[config.mk]
export PLATFORM = asap7
export DESIGN_NAME = lcd_status_reader_flat
export DESIGN_NICKNAME = d
export VERILOG_FILES = /design/src/rtl/lcd_status_reader_if.sv /design/src/rtl/lcd_status_reader.sv /design/src/flat_wrapper.sv
export SDC_FILE = /design/constraint.sdc
export NUM_CORES = 1
export LEC_CHECK = 0
export BUFFER_PORTS_ARGS = -buffer_cell BUFx4_ASAP7_75t_R
export CAP_MARGIN = 20
export CELL_PAD_IN_SITES_DETAIL_PLACEMENT = 1
export CELL_PAD_IN_SITES_GLOBAL_PLACEMENT = 2
export CORE_MARGIN = 3
export CORE_UTILIZATION = 44
export CORNER = TC
export DETAILED_ROUTE_END_ITERATION = 8
export PLACE_DENSITY_LB_ADDON = 0.1
export REMOVE_ABC_BUFFERS = 1
export SLEW_MARGIN = 20
export SYNTH_ARGS = -nofsm -noshare
export SYNTH_HDL_FRONTEND = slang
export SYNTH_SLANG_ARGS = --single-unit
[constraint.sdc]
# times in ps, capacitances in fF
create_clock -name CLK -period 468 [get_ports CLK]
set_input_delay 46.8 -clock CLK [delete_from_list [all_inputs] [get_ports CLK]]
set_output_delay 46.8 -clock CLK [all_outputs]
set_load 10 [all_outputs]
[src/rtl/lcd_status_reader_if.sv]
// Pin and handshake bundle for the HD44780 4-bit status reader.
// slave = the reader itself; master = the requester plus the LCD pin model.
interface lcd_status_reader_if;
  logic       readStatus;
  logic       waitReady;
  logic [3:0] LCD_DB_IN;
  logic       LCD_DB_OE;
  logic       LCD_RS;
  logic       LCD_RW;
  logic       LCD_E;
  logic       active;
  logic       statusValid;
  logic       busyFlag;
  logic [6:0] address;
  logic       timedOut;

  modport slave (
    input  readStatus, waitReady, LCD_DB_IN,
    output LCD_DB_OE, LCD_RS, LCD_RW, LCD_E,
           active, statusValid, busyFlag, address, timedOut
  );

  modport master (
    output readStatus, waitReady, LCD_DB_IN,
    input  LCD_DB_OE, LCD_RS, LCD_RW, LCD_E,
           active, statusValid, busyFlag, address, timedOut
  );
endinterface

[src/rtl/lcd_status_reader.sv]
// HD44780 busy-flag/address reader over the 4-bit bus: single read or poll until BF=0.
// Optional poll limit with timedOut pulse: define LCD_BUSY_TIMEOUT_EN.
module lcd_status_reader #(
  parameter int FREQ        = 50_000_000,
  parameter int T_SETUP_US  = 1,
  parameter int T_E_US      = 1,
  parameter int POLL_GAP_US = 10,
  parameter int MAX_POLLS   = 16
) (
  input logic                CLK,
  input logic                RST,
  lcd_status_reader_if.slave bus
);

  localparam int T1US = FREQ / 1_000_000;

  // Counters are loaded with length-1 so a phase lasts exactly its length in cycles.
  localparam logic [20:0] TS_M1 = 21'(T_SETUP_US * T1US - 1);
  localparam logic [20:0] TE_M1 = 21'(T_E_US * T1US - 1);
  localparam logic [20:0] TG_M1 = 21'(POLL_GAP_US * T1US - 1);

  localparam logic [2:0] IDLE  = 3'd0;
  localparam logic [2:0] SETUP = 3'd1;
  localparam logic [2:0] E1_HI = 3'd2;
  localparam logic [2:0] E1_LO = 3'd3;
  localparam logic [2:0] E2_HI = 3'd4;
  localparam logic [2:0] E2_LO = 3'd5;
  localparam logic [2:0] GAP   = 3'd6;
  localparam logic [2:0] DONE  = 3'd7;

  if (T1US < 1 || T_SETUP_US < 1 || T_E_US < 1 || POLL_GAP_US < 1 ||
      MAX_POLLS < 1 || MAX_POLLS > 31) begin : g_bad_cfg
    $error("lcd_status_reader: timing parameters must be >= 1 us and MAX_POLLS in 1..31");
  end

  logic [2:0]  state_q, state_d;
  logic [20:0] cnt_q, cnt_d;
  logic        poll_mode_q, poll_mode_d;
  logic [3:0]  hi_q, hi_d;
  logic [3:0]  lo_q, lo_d;
  logic        busy_flag_q, busy_flag_d;
  logic [6:0]  address_q, address_d;
  logic        phase_done;
  logic        keep_polling;
  logic        in_read;

`ifdef LCD_BUSY_TIMEOUT_EN
  logic [4:0] poll_cnt_q, poll_cnt_d;
  logic       limit_hit;

  // The increment for the read that is just finishing counts toward the limit.
  assign limit_hit    = (poll_cnt_q + 5'd1) >= 5'(MAX_POLLS);
  assign keep_polling = poll_mode_q && hi_q[3] && !limit_hit;
`else
  assign keep_polling = poll_mode_q && hi_q[3];
`endif

  assign phase_done = (cnt_q == 21'd0);

  always_comb begin
    // NOTE: every _d gets its hold value first so no path leaves it unassigned (no latches).
    state_d     = state_q;
    cnt_d       = phase_done ? cnt_q : cnt_q - 21'd1;
    poll_mode_d = poll_mode_q;
    hi_d        = hi_q;
    lo_d        = lo_q;
    busy_flag_d = busy_flag_q;
    address_d   = address_q;
`ifdef LCD_BUSY_TIMEOUT_EN
    poll_cnt_d  = poll_cnt_q;
`endif

    case (state_q)
      IDLE: begin
        if (bus.waitReady || bus.readStatus) begin
          poll_mode_d = bus.waitReady;
          state_d     = SETUP;
          cnt_d       = TS_M1;
`ifdef LCD_BUSY_TIMEOUT_EN
          poll_cnt_d  = 5'd0;
`endif
        end
      end
      SETUP: if (phase_done) begin
        state_d = E1_HI;
        cnt_d   = TE_M1;
      end
      E1_HI: if (phase_done) begin
        hi_d    = bus.LCD_DB_IN;
        state_d = E1_LO;
        cnt_d   = TE_M1;
      end
      E1_LO: if (phase_done) begin
        state_d = E2_HI;
        cnt_d   = TE_M1;
      end
      E2_HI: if (phase_done) begin
        lo_d    = bus.LCD_DB_IN;
        state_d = E2_LO;
        cnt_d   = TE_M1;
      end
      E2_LO: if (phase_done) begin
`ifdef LCD_BUSY_TIMEOUT_EN
        poll_cnt_d = poll_cnt_q + 5'd1;
`endif
        if (keep_polling) begin
          state_d = GAP;
          cnt_d   = TG_M1;
        end else begin
          // Result registers load on entry so they are already valid during DONE.
          state_d     = DONE;
          busy_flag_d = hi_q[3];
          address_d   = {hi_q[2:0], lo_q};
        end
      end
      GAP: if (phase_done) begin
        state_d = SETUP;
        cnt_d   = TS_M1;
      end
      DONE:    state_d = IDLE;
      default: state_d = IDLE;
    endcase
  end

  // NOTE: state registers use non-blocking assignments so every flop samples pre-edge values.
  always_ff @(posedge CLK or posedge RST) begin
    if (RST) begin
      state_q     <= IDLE;
      cnt_q       <= '0;
      poll_mode_q <= 1'b0;
      hi_q        <= '0;
      lo_q        <= '0;
      busy_flag_q <= 1'b1;
      address_q   <= '0;
    end else begin
      state_q     <= state_d;
      cnt_q       <= cnt_d;
      poll_mode_q <= poll_mode_d;
      hi_q        <= hi_d;
      lo_q        <= lo_d;
      busy_flag_q <= busy_flag_d;
      address_q   <= address_d;
    end
  end

`ifdef LCD_BUSY_TIMEOUT_EN
  always_ff @(posedge CLK or posedge RST) begin
    if (RST) poll_cnt_q <= '0;
    else     poll_cnt_q <= poll_cnt_d;
  end
`endif

  // Pin controls decode straight from state so reset releases the bus in the same cycle.
  assign in_read = (state_q == SETUP) || (state_q == E1_HI) || (state_q == E1_LO) ||
                   (state_q == E2_HI) || (state_q == E2_LO);

  assign bus.LCD_E       = (state_q == E1_HI) || (state_q == E2_HI);
  assign bus.LCD_RW      = in_read;
  assign bus.LCD_DB_OE   = !in_read;
  assign bus.LCD_RS      = 1'b0;
  assign bus.active      = (state_q != IDLE);
  assign bus.statusValid = (state_q == DONE);
  assign bus.busyFlag    = busy_flag_q;
  assign bus.address     = address_q;

`ifdef LCD_BUSY_TIMEOUT_EN
  // Poll mode only reaches DONE with BF=1 when the limit stopped it.
  assign bus.timedOut = (state_q == DONE) && poll_mode_q && busy_flag_q;
`else
  assign bus.timedOut = 1'b0;
`endif

endmodule

[src/flat_wrapper.sv]
// flat-port wrapper written by rule: the top's interface ports become plain ports
module lcd_status_reader_flat 
#(
  parameter int FREQ        = 50_000_000,
  parameter int T_SETUP_US  = 1,
  parameter int T_E_US      = 1,
  parameter int POLL_GAP_US = 10,
  parameter int MAX_POLLS   = 16
)
  (CLK, RST, bus_readStatus, bus_waitReady, bus_LCD_DB_IN, bus_LCD_DB_OE, bus_LCD_RS, bus_LCD_RW, bus_LCD_E, bus_active, bus_statusValid, bus_busyFlag, bus_address, bus_timedOut);
  lcd_status_reader_if bus_i ();
  input logic CLK;
  input logic RST;
  input wire logic [$bits(bus_i.readStatus)-1:0] bus_readStatus;
  input wire logic [$bits(bus_i.waitReady)-1:0] bus_waitReady;
  input wire logic [$bits(bus_i.LCD_DB_IN)-1:0] bus_LCD_DB_IN;
  output wire logic [$bits(bus_i.LCD_DB_OE)-1:0] bus_LCD_DB_OE;
  output wire logic [$bits(bus_i.LCD_RS)-1:0] bus_LCD_RS;
  output wire logic [$bits(bus_i.LCD_RW)-1:0] bus_LCD_RW;
  output wire logic [$bits(bus_i.LCD_E)-1:0] bus_LCD_E;
  output wire logic [$bits(bus_i.active)-1:0] bus_active;
  output wire logic [$bits(bus_i.statusValid)-1:0] bus_statusValid;
  output wire logic [$bits(bus_i.busyFlag)-1:0] bus_busyFlag;
  output wire logic [$bits(bus_i.address)-1:0] bus_address;
  output wire logic [$bits(bus_i.timedOut)-1:0] bus_timedOut;
  assign bus_i.readStatus = bus_readStatus;
  assign bus_i.waitReady = bus_waitReady;
  assign bus_i.LCD_DB_IN = bus_LCD_DB_IN;
  assign bus_LCD_DB_OE = bus_i.LCD_DB_OE;
  assign bus_LCD_RS = bus_i.LCD_RS;
  assign bus_LCD_RW = bus_i.LCD_RW;
  assign bus_LCD_E = bus_i.LCD_E;
  assign bus_active = bus_i.active;
  assign bus_statusValid = bus_i.statusValid;
  assign bus_busyFlag = bus_i.busyFlag;
  assign bus_address = bus_i.address;
  assign bus_timedOut = bus_i.timedOut;
  lcd_status_reader #(.FREQ(FREQ), .T_SETUP_US(T_SETUP_US), .T_E_US(T_E_US), .POLL_GAP_US(POLL_GAP_US), .MAX_POLLS(MAX_POLLS)) u_core (.CLK(CLK), .RST(RST), .bus(bus_i));
endmodule
[asap7_excerpts/config.mk]
# From asap7/config.mk (excerpt)
# A value set with ?= is a default, which the design's own settings replace.
export DONT_USE_CELLS          = *x1p*_ASAP7* *xp*_ASAP7*
export DONT_USE_CELLS          += SDF* ICG*
export IO_PLACER_H             ?= M4
export IO_PLACER_V             ?= M5
export MIN_ROUTING_LAYER       ?= M2
export MIN_CLK_ROUTING_LAYER   ?= M4
export MAX_ROUTING_LAYER       ?= M7
[asap7_excerpts/tech.lef]
# From asap7/lef/asap7_tech_1x_201209.lef (excerpt)
LAYER M2
  TYPE ROUTING ;
  DIRECTION HORIZONTAL ;
  WIDTH 0.018 ;
  PITCH 0.045 0.036 ;
END M2
LAYER M3
  TYPE ROUTING ;
  DIRECTION VERTICAL ;
  PITCH 0.036 ;
  WIDTH 0.018 ;
END M3
LAYER M4
  TYPE ROUTING ;
  DIRECTION HORIZONTAL ;
  PITCH 0.048 ;
  WIDTH 0.024 ;
END M4
LAYER M5
  TYPE ROUTING ;
  DIRECTION VERTICAL ;
  PITCH 0.048 ;
  WIDTH 0.024 ;
END M5
LAYER M6
  TYPE ROUTING ;
  DIRECTION HORIZONTAL ;
  PITCH 0.064 ;
  WIDTH 0.032 ;
END M6
LAYER M7
  TYPE ROUTING ;
  DIRECTION VERTICAL ;
  PITCH 0.064 ;
  WIDTH 0.032 ;
  TYPE ROUTING ;
  DIRECTION VERTICAL ;
END M7
# From asap7/lef/asap7sc7p5t_28_R_1x_220121a.lef (excerpt)
SITE asap7sc7p5t
  CLASS CORE ;
  SIZE 0.054 BY 0.270 ;
END asap7sc7p5t
[asap7_excerpts/setRC.tcl]
# From asap7/setRC.tcl (excerpt)
# kohm/um and fF/um, for estimates until the routed wires are extracted.
set_layer_rc -layer M2 -resistance 4.62311E-02 -capacitance 1.84542E-01
set_layer_rc -layer M3 -resistance 3.63251E-02 -capacitance 1.53955E-01
set_layer_rc -layer M4 -resistance 2.03083E-02 -capacitance 1.89434E-01
set_layer_rc -layer M5 -resistance 1.93005E-02 -capacitance 1.71593E-01
set_layer_rc -layer M6 -resistance 1.18619E-02 -capacitance 1.76146E-01
set_layer_rc -layer M7 -resistance 1.25311E-02 -capacitance 1.47030E-01
set_wire_rc -signal -resistance 3.23151E-02 -capacitance 1.73323E-01
set_wire_rc -clock -resistance 5.13971E-02 -capacitance 1.44549E-01
[asap7_excerpts/cells.lib]
/* An excerpt, not the whole library; the values are those that the flow read. Cells: for some kinds
   of gate, the type with the most total area after synthesis of run 1. Some cells of the worst
   setup path after synthesis of run 1 are included. Delay tables are given for some arcs of that
   path, cut to the rows and columns near its slews and loads. Units and nominal conditions, the
   same in each file, are given once. Other cells, attributes and tables are omitted. */
/* asap7/lib/NLDM/asap7sc7p5t_INVBUF_RVT_TT_nldm_220122.lib.gz */
library (asap7sc7p5t_INVBUF_RVT_TT_nldm_211120) {
  delay_model : table_lookup;
  capacitive_load_unit (1,ff);
  leakage_power_unit : "1pW";
  time_unit : "1ps";
  voltage_unit : "1V";
  nom_temperature : 25;
  nom_voltage : 0.7;
  operating_conditions (PVT_0P7V_25C) {
    process : 1;
    temperature : 25;
    voltage : 0.7;
  }
  lu_table_template (delay_template_7x7_x1) {
    variable_1 : input_net_transition;
    variable_2 : total_output_net_capacitance;
  }
  cell (BUFx3_ASAP7_75t_R) {
    area : 0.08748;
    pin (Y) {
      direction : output;
      function : "A";
      max_capacitance : 92.16;
      timing () {
        related_pin : "A";
        timing_sense : positive_unate;
        timing_type : combinational;
        cell_rise (delay_template_7x7_x1) {
          index_1 ("5, 10, 20");
          index_2 ("2.88, 5.76, 11.52");
          values ( \
            "17.743, 21.9643, 29.8402", \
            "19.5031, 23.7218, 31.6066", \
            "22.7706, 26.961, 34.7612" \
          );
        }
      }
    }
    pin (A) {
      direction : input;
      capacitance : 0.62959;
      rise_capacitance : 0.62959;
      fall_capacitance : 0.629566;
    }
  }
  cell (INVx1_ASAP7_75t_R) {
    area : 0.04374;
    pin (Y) {
      direction : output;
      function : "!A";
      max_capacitance : 46.08;
      timing () {
        related_pin : "A";
        timing_sense : negative_unate;
        timing_type : combinational;
        cell_rise (delay_template_7x7_x1) {
          index_1 ("20, 40, 80");
          index_2 ("5.76, 11.52");
          values ( \
            "32.4575, 55.0418", \
            "39.9619, 62.513", \
            "54.3196, 77.9532" \
          );
        }
      }
    }
    pin (A) {
      direction : input;
      capacitance : 0.619928;
      rise_capacitance : 0.619928;
      fall_capacitance : 0.619647;
    }
  }
}
/* asap7/lib/NLDM/asap7sc7p5t_OA_RVT_TT_nldm_211120.lib.gz */
library (asap7sc7p5t_OA_RVT_TT_nldm_211120) {
  cell (OA21x2_ASAP7_75t_R) {
    area : 0.10206;
    leakage_power () {
      value : 177.822;
    }
    pin (Y) {
      direction : output;
      function : "(A1 * B) + (A2 * B)";
      max_capacitance : 92.16;
    }
    pin (A1) {
      direction : input;
      capacitance : 0.554684;
      rise_capacitance : 0.547145;
      fall_capacitance : 0.554684;
    }
    pin (A2) {
      direction : input;
      capacitance : 0.584891;
      rise_capacitance : 0.583924;
      fall_capacitance : 0.584891;
    }
    pin (B) {
      direction : input;
      capacitance : 0.572654;
      rise_capacitance : 0.572654;
      fall_capacitance : 0.565111;
    }
  }
}
/* asap7/lib/NLDM/asap7sc7p5t_SEQ_RVT_TT_nldm_220123.lib */
library (asap7sc7p5t_SEQ_RVT_TT_nldm_220123) {
  lu_table_template (delay_template_7x7) {
    variable_1 : input_net_transition;
    variable_2 : total_output_net_capacitance;
  }
  cell (DFFASRHQNx1_ASAP7_75t_R) {
    area : 0.37908;
    leakage_power () {
      value : 288.555;
    }
    pin (QN) {
      direction : output;
      function : "IQN";
      max_capacitance : 46.08;
      timing () {
        related_pin : "CLK";
        timing_sense : non_unate;
        timing_type : rising_edge;
        cell_rise (delay_template_7x7) {
          index_1 ("5, 10");
          index_2 ("0.72, 1.44");
          values ( \
            "51.286, 56.4726", \
            "53.0107, 58.1956" \
          );
        }
      }
    }
    pin (CLK) {
      direction : input;
      capacitance : 0.462899;
      rise_capacitance : 0.462899;
      fall_capacitance : 0.461096;
    }
    pin (D) {
      direction : input;
      capacitance : 0.561679;
      rise_capacitance : 0.561679;
      fall_capacitance : 0.558755;
    }
    pin (RESETN) {
      direction : input;
      capacitance : 0.73979;
      rise_capacitance : 0.73979;
      fall_capacitance : 0.737324;
    }
    pin (SETN) {
      direction : input;
      capacitance : 1.07945;
      rise_capacitance : 1.07724;
      fall_capacitance : 1.07945;
    }
    ff (IQN,IQNN) {
      clear : "!SETN";
      clocked_on : "CLK";
      next_state : "!D";
      preset : "!RESETN";
    }
  }
}
/* asap7/lib/NLDM/asap7sc7p5t_SIMPLE_RVT_TT_nldm_211120.lib.gz */
library (asap7sc7p5t_SIMPLE_RVT_TT_nldm_211120) {
  lu_table_template (delay_template_7x7_x1) {
    variable_1 : input_net_transition;
    variable_2 : total_output_net_capacitance;
  }
  cell (AND3x1_ASAP7_75t_R) {
    area : 0.08748;
    pin (Y) {
      direction : output;
      function : "(A * B * C)";
      max_capacitance : 46.08;
      timing () {
        related_pin : "A";
        timing_sense : positive_unate;
        timing_type : combinational;
        cell_rise (delay_template_7x7_x1) {
          index_1 ("10, 20, 40");
          index_2 ("0.72, 1.44");
          values ( \
            "23.199, 27.0287", \
            "26.0651, 29.7847", \
            "30.938, 34.7693" \
          );
        }
      }
    }
    pin (A) {
      direction : input;
      capacitance : 0.589755;
      rise_capacitance : 0.589102;
      fall_capacitance : 0.589755;
    }
    pin (B) {
      direction : input;
      capacitance : 0.553015;
      rise_capacitance : 0.553015;
      fall_capacitance : 0.541101;
    }
    pin (C) {
      direction : input;
      capacitance : 0.55229;
      rise_capacitance : 0.55229;
      fall_capacitance : 0.539277;
    }
  }
  cell (NAND2x1_ASAP7_75t_R) {
    area : 0.08748;
    leakage_power () {
      value : 91.2355;
    }
    pin (Y) {
      direction : output;
      function : "(!A) + (!B)";
      max_capacitance : 46.08;
    }
    pin (A) {
      direction : input;
      capacitance : 0.990183;
      rise_capacitance : 0.990183;
      fall_capacitance : 0.953971;
    }
    pin (B) {
      direction : input;
      capacitance : 0.990331;
      rise_capacitance : 0.988843;
      fall_capacitance : 0.990331;
    }
  }
  cell (NOR2x1_ASAP7_75t_R) {
    area : 0.08748;
    pin (Y) {
      direction : output;
      function : "(!A * !B)";
      max_capacitance : 46.08;
      timing () {
        related_pin : "A";
        timing_sense : negative_unate;
        timing_type : combinational;
        cell_fall (delay_template_7x7_x1) {
          index_1 ("20, 40");
          index_2 ("5.76, 11.52, 23.04");
          values ( \
            "30.6636, 49.3392, 86.7716", \
            "37.7846, 56.781, 93.8669" \
          );
        }
      }
    }
    pin (A) {
      direction : input;
      capacitance : 1.00136;
      rise_capacitance : 0.963743;
      fall_capacitance : 1.00136;
    }
    pin (B) {
      direction : input;
      capacitance : 1.01718;
      rise_capacitance : 1.01718;
      fall_capacitance : 1.01471;
    }
  }
}
Cells and area after synthesis of run 1, for the excerpt's cell types
{"cell": "DFFASRHQNx1", "count": 41, "area_um2": 15.542}
{"cell": "OA21x2", "count": 26, "area_um2": 2.654}
{"cell": "NAND2x1", "count": 26, "area_um2": 2.274}
{"cell": "AND3x1", "count": 16, "area_um2": 1.400}
{"cell": "INVx1", "count": 18, "area_um2": 0.787}
{"cell": "NOR2x1", "count": 9, "area_um2": 0.787}
{"cell": "BUFx3", "count": 3, "area_um2": 0.262}
{"cell": "types not in the excerpt (24)", "count": 79, "area_um2": 9.317}
{"cell": "all cells", "count": 218, "area_um2": 33.024}

Worst setup path after synthesis of run 1, arc by arc
No wires, ideal clock.
{"block": "synth_path_start", "kind": "reg-to-output", "launch_clk_at_ps": 0.0}
{"cell": "DFFASRHQNx1", "arc": "CLK->QN", "edges": "rise->rise", "input_transition_ps": 0.0, "fanout": 1, "output_load_fF": 0.63, "arc_delay_ps": 48.9, "t_out_ps": 48.9}
{"cell": "BUFx3", "arc": "A->Y", "edges": "rise->rise", "input_transition_ps": 18.2, "fanout": 10, "output_load_fF": 7.54, "arc_delay_ps": 28.8, "t_out_ps": 77.7}
{"cell": "AND3x1", "arc": "A->Y", "edges": "rise->rise", "input_transition_ps": 26.2, "fanout": 1, "output_load_fF": 0.63, "arc_delay_ps": 27.1, "t_out_ps": 104.8}
{"cell": "BUFx3", "arc": "A->Y", "edges": "rise->rise", "input_transition_ps": 12.4, "fanout": 7, "output_load_fF": 6.08, "arc_delay_ps": 24.9, "t_out_ps": 129.7}
{"cell": "NOR2x1", "arc": "A->Y", "edges": "rise->fall", "input_transition_ps": 21.9, "fanout": 2, "output_load_fF": 10.62, "arc_delay_ps": 47.1, "t_out_ps": 176.8}
{"cell": "INVx1", "arc": "A->Y", "edges": "fall->rise", "input_transition_ps": 76.7, "fanout": 1, "output_load_fF": 10.00, "arc_delay_ps": 70.5, "t_out_ps": 247.3}
{"block": "synth_path_end", "t_arrival_ps": 247.3, "required_time_ps": 421.2, "slack_ps": 173.9}

==> results of run 1 <==
## sequential cells by signal (all words and copies together) (netlist names)
signal / cells
u_core.bus.busyFlag: 1
u_core.hi_q: 4
u_core.poll_mode_q: 1
u_core.lo_q: 4
u_core.cnt_q: 21
u_core.bus.address: 7
u_core.state_q: 3
## power by group through the flow
stage                     logic [W]  registers, W  clock network [W]
after floorplan            0.000147      0.000156                  0
after global placement     0.000164      0.000162                  0
after detailed placement   0.000165      0.000162                  0
after CTS                  0.000166      0.000159          0.0000566
after global routing       0.000173      0.000162          0.0000597
final                      0.000165      0.000158          0.0000552
## metal layers
metal	vias up	global-route usage (%)
M1	813	-
M2	1198	8.33
M3	78	7.10
M4	14	1.79
M5	0	0.937
M6	0	0
M7	-	0
## logic make-up (layout without fill, tap and decap cells)
group	count (synthesis)	after routing
other cells	2	43
xor+xnor	10	10
compound gates	49	49
buf+inv	30	48
simple gates	86	86
flops	41	41
## cells in the mapped netlist (all sizes together)
library cell	instances	area share, %
OR3	2	0.53
TIELO	1	0.13
OAI21	5	1.8
OA21	26	8.0
NAND2	27	7.3
AND4	14	4.5
INV	19	2.6
OA211	2	0.71
XOR2	4	1.9
AOI211	1	0.53
AND2	5	1.3
XNOR2	6	2.9
BUF	11	3.6
AO22	1	0.40
DFFASRHQN	41	47
AND3	17	4.5
OR2	3	0.79
TIEHI	1	0.13
AND5	5	2.8
AOI21	4	1.4
NAND3	4	1.9
AO21	10	2.6
NOR2	9	2.4
## how the worst max path moves through the flow
stage                           start               endpoint  slack [ps]  depth (start not counted)
finish              u_core.state_q[2]          bus_LCD_DB_OE         123                          4
global route        u_core.state_q[2]          bus_LCD_DB_OE         107                          4
CTS                 u_core.state_q[2]          bus_LCD_DB_OE         118                          4
detailed placement    u_core.cnt_q[8]  u_core.bus.address[6]         137                          4
global placement      u_core.cnt_q[8]  u_core.bus.address[3]         142                          4
floorplan           u_core.state_q[2]          bus_LCD_DB_OE         142                          3
## area by class of cell
class / instances / area [µm²] / share of cell area, %
timing repair buffer: 21 / 2.13 / 5.56
multi-input combinational: 145 / 15.4 / 40.2
tie: 43 / 1.88 / 4.91
sequential: 41 / 15.5 / 40.6
clock inverter: 2 / 0.160 / 0.419
inverter: 19 / 0.846 / 2.21
tap: 62 / 1.81 / 4.72
clock buffer: 6 / 0.539 / 1.41
## cells in the final DEF (no fill, tap or decap), types with 2 or more instances in the layout
cell type    synthesis  layout
DFFASRHQNx1         41      41
TIEHIx1              1      41
OA21x2              26      26
NAND2x1             26      26
BUFx4                0      20
INVx1               18      18
AND3x1              16      16
AND4x1              10      10
AO21x1              10      10
NOR2x1               9       9
XNOR2x2              6       6
AND2x2               5       5
OAI21x1              5       5
BUFx2                5       5
AND4x2               4       4
AOI21x1              4       4
NAND3x1              4       4
XOR2x2               4       4
AND5x1               3       3
OR2x2                3       3
AND5x2               2       2
OA211x2              2       2
OR3x1                2       2
TIELOx1              1       2
## per-stage QoR
stage	total power [W]	hold slack (ps)	std cells
after detailed placement	0.000327	64.0	331
after CTS	0.000381	12.3	339
final	0.000379	14.0	339
after floorplan	0.000303	54.7	248
after global placement	0.000326	63.1	331
after global routing	0.000395	8.82	339
==> results.json, run 1 <==
{
  "cts_resized": 0,
  "swShare_pct": 40.5,
  "post-route-period-util_pct": 73.8,
  "place_hpwl_um": 488,
  "synthXorXnorAreaFrac_pct": 4.86,
  "syn_area_per_cell_um2": 0.151,
  "wl_um": 638,
  "fin_area_um2": 38.3,
  "cp.arrival_ps": 299,
  "critPathSlowestCell": "DFFASRHQNx1",
  "antenna_left": 0,
  "grt_max_degree": 23,
  "r2r_slack_ps": 129,
  "fill_cells": 495,
  "reg2reg_to": "u_core.cnt_q[8]",
  "status": "completed",
  "h-tree-depth": 2,
  "die_h_um": 14.7,
  "path_clk_slew_ps": 40,
  "io_pins": 23,
  "ys_ff_latch": 41,
  "pwr-share-clk_pct": 14.6,
  "vias_per_cell": 6.20,
  "floorplan.initialDensity_pct": 46.0,
  "numClockSinks": 41,
  "area_growth_pct": 15.9,
  "grt_pass1_vias": 2072,
  "crit_type": "flip-flop to output pin",
  "synth_compound_area_share_pct": 15.5,
  "highest_layer": "M5",
  "crit_chain": "AND3x1 > NOR2x1 > INVx1 > BUFx4",
  "place_area_um2": 37.6,
  "drt-initial-drc-count": 26,
  "yosys_warnings": 1,
  "finalHoldViolCount": 0,
  "worstSkewPairLatency_ps": 55,
  "finClkSkew_ps": 5.79,
  "firstDrtPassIters": 4,
  "fin_util_pct": 53.3,
  "synth-seq-area-share_pct": 47.1,
  "whs_path_depth": 2,
  "switchingPower_w": 0.000154,
  "post_drt_wl_per_cell_um": 1.88,
  "portBuffers": 20,
  "vias": 2103,
  "maxCapViolCount": 0,
  "slew_viol_final": 0,
  "synth-simple-area-share_pct": 26.2,
  "cts_tree": "done",
  "drive_gt1_share_pct": 30.3,
  "mappedNetlistArea_um2": 33.0,
  "r2r_start": "u_core.cnt_q[0]",
  "r2r_cells": 5,
  "synth.distinct_cells": 31,
  "die_w_um": 14.7,
  "power.density_nw_per_um2": 9900,
  "grt_pass1_wl_um": 1040,
  "setup_tns_ps": 0,
  "synth_cells": 218,
  "seqPwrFrac_pct": 41.8,
  "wl_m2_um": 267,
  "synthAdderAreaFrac_pct": 0,
  "internal-power_w": 0.000225,
  "clk_path_buf_depth": 2,
  "fin_crit_ps": 345,
  "hold_path.class": "input port to flip-flop",
  "p_leak_nw": 28.1,
  "nNetsFinal": 284,
  "wl_m4_um": 50,
  "drc": 0,
  "dp_slack_ps": 137,
  "fmax_mhz": 2900,
  "cts_root_buffer": "BUFx2",
  "postCtsSetupBuffers": 0,
  "vdd_ir_drop_max_mv": 2.18,
  "worst-slew-pin-transition_ps": 194,
  "worstPathRequired_ps": 421,
  "hp-start": "bus_LCD_DB_IN[3]",
  "core_area_um2": 71.9,
  "cts_made_buffers": 5,
  "cp_max_fo": 10,
  "hold_end": "u_core.hi_q[3]",
  "grt_setup_unrepaired": "no",
  "worst-path-buf-inv": 2,
  "wl_m3_um": 307,
  "overflow": 0,
  "placementRows": 31,
  "cts_hold_buf": 0,
  "gp_congestion": 0.544,
  "diodes": 0,
  "crit_family": "flip-flops",
  "finalSetupViolations": 0,
  "combinationalPowerShare_pct": 43.6,
  "cpPeakStageDelay_ps": 101,
  "startpoint_type": "flip-flop",
  "grt.total_usage_pct": 3.73,
  "slew_headroom_pct": 39.3,
  "cp-end-kind": "output pin",
  "die_area_um2": 215,
  "fin_ws_ps": 123,
  "synth_comb_area_leader": "simple AND/OR/NAND/NOR gates"
}
Note: power is estimated with default switching activity, not from simulation.
==> run 2, diff against run 1 <==
Settings changed: CORE_UTILIZATION 44 to 41.
Clock period 468 ps to 340 ps, I/O delays scaled along.
==> results.json, run 2 (synthesis results as in run 1) <==
{
  "die_area_um2": 224,
  "drc": 0,
  "worstPathRequired_ps": 306,
  "clk_path_buf_depth": 2,
  "vias_per_cell": 6.04,
  "area_growth_pct": 19.7,
  "slew_headroom_pct": 71.0,
  "fin_ws_ps": 23.6,
  "nNetsFinal": 300,
  "core_area_um2": 77.0,
  "grt.total_usage_pct": 3.53,
  "place_hpwl_um": 498,
  "crit_type": "flip-flop to output pin",
  "drt-initial-drc-count": 34,
  "vias": 2144,
  "wl_m4_um": 50,
  "r2r_start": "u_core.cnt_q[8]",
  "post-route-period-util_pct": 93.1,
  "fin_crit_ps": 316,
  "diodes": 0,
  "overflow": 0,
  "cpPeakStageDelay_ps": 90,
  "power.density_nw_per_um2": 13400,
  "maxCapViolCount": 0,
  "wl_m3_um": 288,
  "grt_pass1_wl_um": 1040,
  "portBuffers": 20,
  "hold_path.class": "input port to flip-flop",
  "gp_congestion": 0.539,
  "wl_um": 644,
  "largest_reg_flops": 21,
  "startpoint_type": "flip-flop",
  "io_pins": 23,
  "grt_pass1_vias": 2084,
  "postCtsSetupBuffers": 0,
  "drive_gt1_share_pct": 33.7,
  "placementRows": 32,
  "die_w_um": 15.0,
  "grt_setup_unrepaired": "no",
  "cts_tree": "done",
  "fmax_mhz": 3160,
  "antenna_left": 0,
  "p_leak_nw": 30.3,
  "firstDrtPassIters": 2,
  "worstSkewPairLatency_ps": 53,
  "numClockSinks": 41,
  "finalHoldViolCount": 0,
  "hp-start": "bus_waitReady",
  "status": "completed",
  "wl_m2_um": 289,
  "cp_max_fo": 6,
  "finClkSkew_ps": 4.51,
  "grt_max_degree": 22,
  "vdd_ir_drop_max_mv": 3.08,
  "final_cell_mix": "DFFASRHQNx1, TIEHIx1, OA21x2, NAND2x1, BUFx4",
  "cts_made_buffers": 5,
  "dp_slack_ps": 33.3,
  "top_register": "u_core.cnt_q",
  "path_clk_slew_ps": 36,
  "slew_viol_final": 0,
  "worstSetupStartpoint": "u_core.state_q[2]",
  "cp-end-kind": "output pin",
  "crit_chain": "BUFx3 > INVx1 > AND3x1 > OR2x2 > BUFx4",
  "finalSetupViolations": 0,
  "h-tree-depth": 2,
  "post_drt_wl_per_cell_um": 1.81,
  "critPathSlowestCell": "DFFASRHQNx1",
  "worst-slew-pin-transition_ps": 92.7,
  "floorplan.initialDensity_pct": 42.9,
  "setup_tns_ps": 0,
  "cp.arrival_ps": 282,
  "die_h_um": 15.0,
  "cts_root_buffer": "BUFx2"
}
-- run 2: per-stage QoR --
stage          hold WS (ps)  cells  power [W]  area [µm²]  util [%]
3_5_place_dp           63.2    345   0.000463        38.7      50.2
5_1_grt               0.358    355   0.000552        39.5      51.4
3_3_place_gp           62.3    345   0.000462        38.7      50.2
6_report               4.74    355   0.000529        39.5      51.4
2_1_floorplan          41.9    248   0.000418        33.6         -
4_1_cts                1.96    352   0.000533        39.3      51.1
-- run 2: area by class of cell --
type                       count  area (µm²)
fill                         539        37.4
sequential                    41        15.5
multi-input combinational    145        15.4
timing repair buffer          37        3.47
tie                           43        1.88
tap                           64        1.87
inverter                      19       0.846
clock buffer                   6       0.569
-- run 2: path summary, 6_finish.rpt --
check                                        end  slack [ps]  depth (start not counted)
min in group asynchronous  u_core.bus.address[1]          15                          3
setup / recovery                       bus_LCD_E          24                          5
hold reg to reg                 u_core.cnt_q[20]          62                          1
hold / removal                u_core.poll_mode_q           5                          2
max in group asynchronous        u_core.cnt_q[7]         239                          4
setup reg to reg                u_core.cnt_q[19]          26                          5
-- run 2: worst max-delay path: cells and delay by family, from the launching register on --
kind          cells  cell delay (ps)
buf+inv           3               81
flops             1               90
simple gates      2               55
-- run 2: routing by layer --
layer  vias up  GRT usage [%]  part of all wire (%)
M1         843              -                     -
M2        1209           8.33                    45
M3          74           6.26                    45
M4          18           1.66                   7.8
M5           0           1.00                   2.3
M6           0              0                     0
M7           -              0                     0
-- run 2: what timing repair did --
action / CTS / global route
hold endpoints to repair: 6 / 5
hold buffers: 1 / 3
gates resized for setup: 0 / 0
-- run 2: power breakdown --
part / total (W) / internal [W] / switching (W)
Sequential: 0.000207 / 0.000164 / 0.0000429
Combinational: 0.000252 / 0.000131 / 0.000121
Clock: 0.0000707 / 0.0000274 / 0.0000432
Total: 0.000529 / 0.000322 / 0.000208
==> run 3, diff against run 2 <==
==> constraint.sdc (replaced) <==
# times in ps, capacitances in fF
create_clock -name CLK -period 340 [get_ports CLK]
set_input_delay 51 -clock CLK [delete_from_list [all_inputs] [get_ports CLK]]
set_output_delay 51 -clock CLK [all_outputs]
set_load 10 [all_outputs]
==> results.json, run 3 (synthesis results as in run 1) <==
{
  "grt.total_usage_pct": 3.63,
  "post-route-period-util_pct": 95.8,
  "die_h_um": 15.0,
  "r2r_start": "u_core.cnt_q[8]",
  "slew_headroom_pct": 70.5,
  "finalHoldViolCount": 0,
  "post_drt_wl_per_cell_um": 1.84,
  "vias_per_cell": 6.02,
  "cp-end-kind": "output pin",
  "antenna_left": 0,
  "fill_cells": 544,
  "cts_made_buffers": 5,
  "firstDrtPassIters": 2,
  "cp.arrival_ps": 275,
  "hold_path.class": "input port to asynchronous set/reset pin",
  "worstSkewPairLatency_ps": 55,
  "fin_ws_ps": 14.3,
  "cpPeakStageDelay_ps": 83,
  "gp_congestion": 0.538,
  "fin_area_um2": 39.4,
  "place_hpwl_um": 504,
  "diodes": 0,
  "status": "completed",
  "floorplan.initialDensity_pct": 42.9,
  "slew_viol_final": 0,
  "area_growth_pct": 19.4,
  "p_leak_nw": 30.3,
  "worstPathRequired_ps": 289,
  "grt_pass1_vias": 2066,
  "crit_chain": "BUFx3 > INVx1 > AND3x1 > OR2x2 > BUFx4",
  "largest_reg_flops": 21,
  "critPathSlowestCell": "DFFASRHQNx1",
  "r2r_slack_ps": 27,
  "die_area_um2": 224,
  "grt_setup_unrepaired": "no",
  "power.density_nw_per_um2": 13500,
  "setup_tns_ps": 0,
  "h-tree-depth": 2,
  "core_area_um2": 77.0,
  "finalSetupViolations": 0,
  "switchingPower_w": 0.000210,
  "nNetsFinal": 297,
  "grt_pass1_wl_um": 1050,
  "finClkSkew_ps": 5.86,
  "drt-initial-drc-count": 41,
  "r2r_cells": 5,
  "cts_hold_buf": 0,
  "overflow": 0,
  "dp_slack_ps": 33.2,
  "place_area_um2": 38.7,
  "numClockSinks": 41,
  "wl_um": 651,
  "io_pins": 23,
  "cp_max_fo": 6,
  "drive_gt1_share_pct": 33.6,
  "fmax_mhz": 3070,
  "vias": 2125,
  "placementRows": 32,
  "maxCapViolCount": 0,
  "seqPwrFrac_pct": 38.9,
  "top_register": "u_core.cnt_q",
  "reg2reg_to": "u_core.cnt_q[19]",
  "portBuffers": 20,
  "die_w_um": 15.0,
  "final_cell_mix": "DFFASRHQNx1, TIEHIx1, OA21x2, NAND2x1, BUFx4",
  "cts_tree": "done",
  "drc": 0,
  "clk_path_buf_depth": 2,
  "internal-power_w": 0.000322,
  "worst-slew-pin-transition_ps": 94.5,
  "swShare_pct": 39.5,
  "pwr-share-clk_pct": 13.9,
  "vdd_ir_drop_max_mv": 2.87,
  "path_clk_slew_ps": 38,
  "fin_crit_ps": 326,
  "crit_type": "flip-flop to output pin",
  "grt_max_degree": 22,
  "combinationalPowerShare_pct": 47.2,
  "cts_root_buffer": "BUFx2",
  "startpoint_type": "flip-flop"
}
==> run 3: cell count changes in the layout (fill, tap and decap cells not counted) <==
cell,before,now
AND3x1,16,15
AND3x2,1,2
BUFx2,9,5
BUFx3,13,14
INVx3,0,1
==> run 3: worst max-delay path by stage <==
stage,startpoint,end,slack (ps),cells after the start
after floorplan,u_core.state_q[2],bus_LCD_DB_OE,10,3
after global placement,u_core.cnt_q[8],u_core.cnt_q[19],38,5
after detailed placement,u_core.cnt_q[8],u_core.cnt_q[19],33,5
after CTS,u_core.state_q[2],bus_LCD_E,8,5
after global routing,u_core.state_q[2],bus_LCD_E,1,5
final,u_core.state_q[2],bus_LCD_E,14,5
==> run 3: layer usage <==
layer / wire (µm) / share of wire, % / GRT usage (%) / vias up
M2: 280 / 43 / 8.33 / 1185
M4: 53 / 8.1 / 1.63 / 19
M6: 0 / 0 / 0 / 0
M7: 0 / 0 / 0 / -
M1: - / - / - / 838
M3: 292 / 45 / 6.51 / 83
M5: 24 / 3.7 / 1.28 / 0
==> run 3: power groups by stage <==
stage	logic, W	registers, W	clock network (W)
after global placement	0.000250	0.000212	0
after floorplan	0.000203	0.000215	0
after detailed placement	0.000252	0.000212	0
after CTS	0.000253	0.000208	0.0000765
after global routing	0.000267	0.000211	0.0000804
final	0.000251	0.000207	0.0000743
==> run 3: cell type report <==
cell class              instances  area, µm²  share of cell area (%)
clock inverters                 1     0.0729                   0.185
multi-input cells             145       15.4                    39.0
well taps                      64       1.87                    4.73
tie cells                      43       1.88                    4.77
clock buffers                   6      0.569                    1.44
repair buffers                 34       3.27                    8.28
inverters                      19      0.846                    2.14
flip-flops and latches         41       15.5                    39.4
==> run 3: critical path, delay by kind of cell, from the launching register on <==
family / cells / cell delay (ps)
simple gates: 2 / 53
buf+inv: 3 / 81
flops: 1 / 83
==> run 3: repair_timing <==
item / 4_1_cts / 5_1_grt
resized for setup: 0 / 1
endpoints found under the setup margin: 0 / 2
setup buffers: 0 / 1
==> run 3: per-stage QoR <==
step	hold WS (ps)	instances	util (%)	total power, W
global route	6.92	353	51.2	0.000558
finish	9.29	353	51.2	0.000533
detailed placement	63.8	345	50.2	0.000464
CTS	8.75	352	51.1	0.000537
floorplan	58.9	248	-	0.000418
global placement	63.9	345	50.2	0.000462
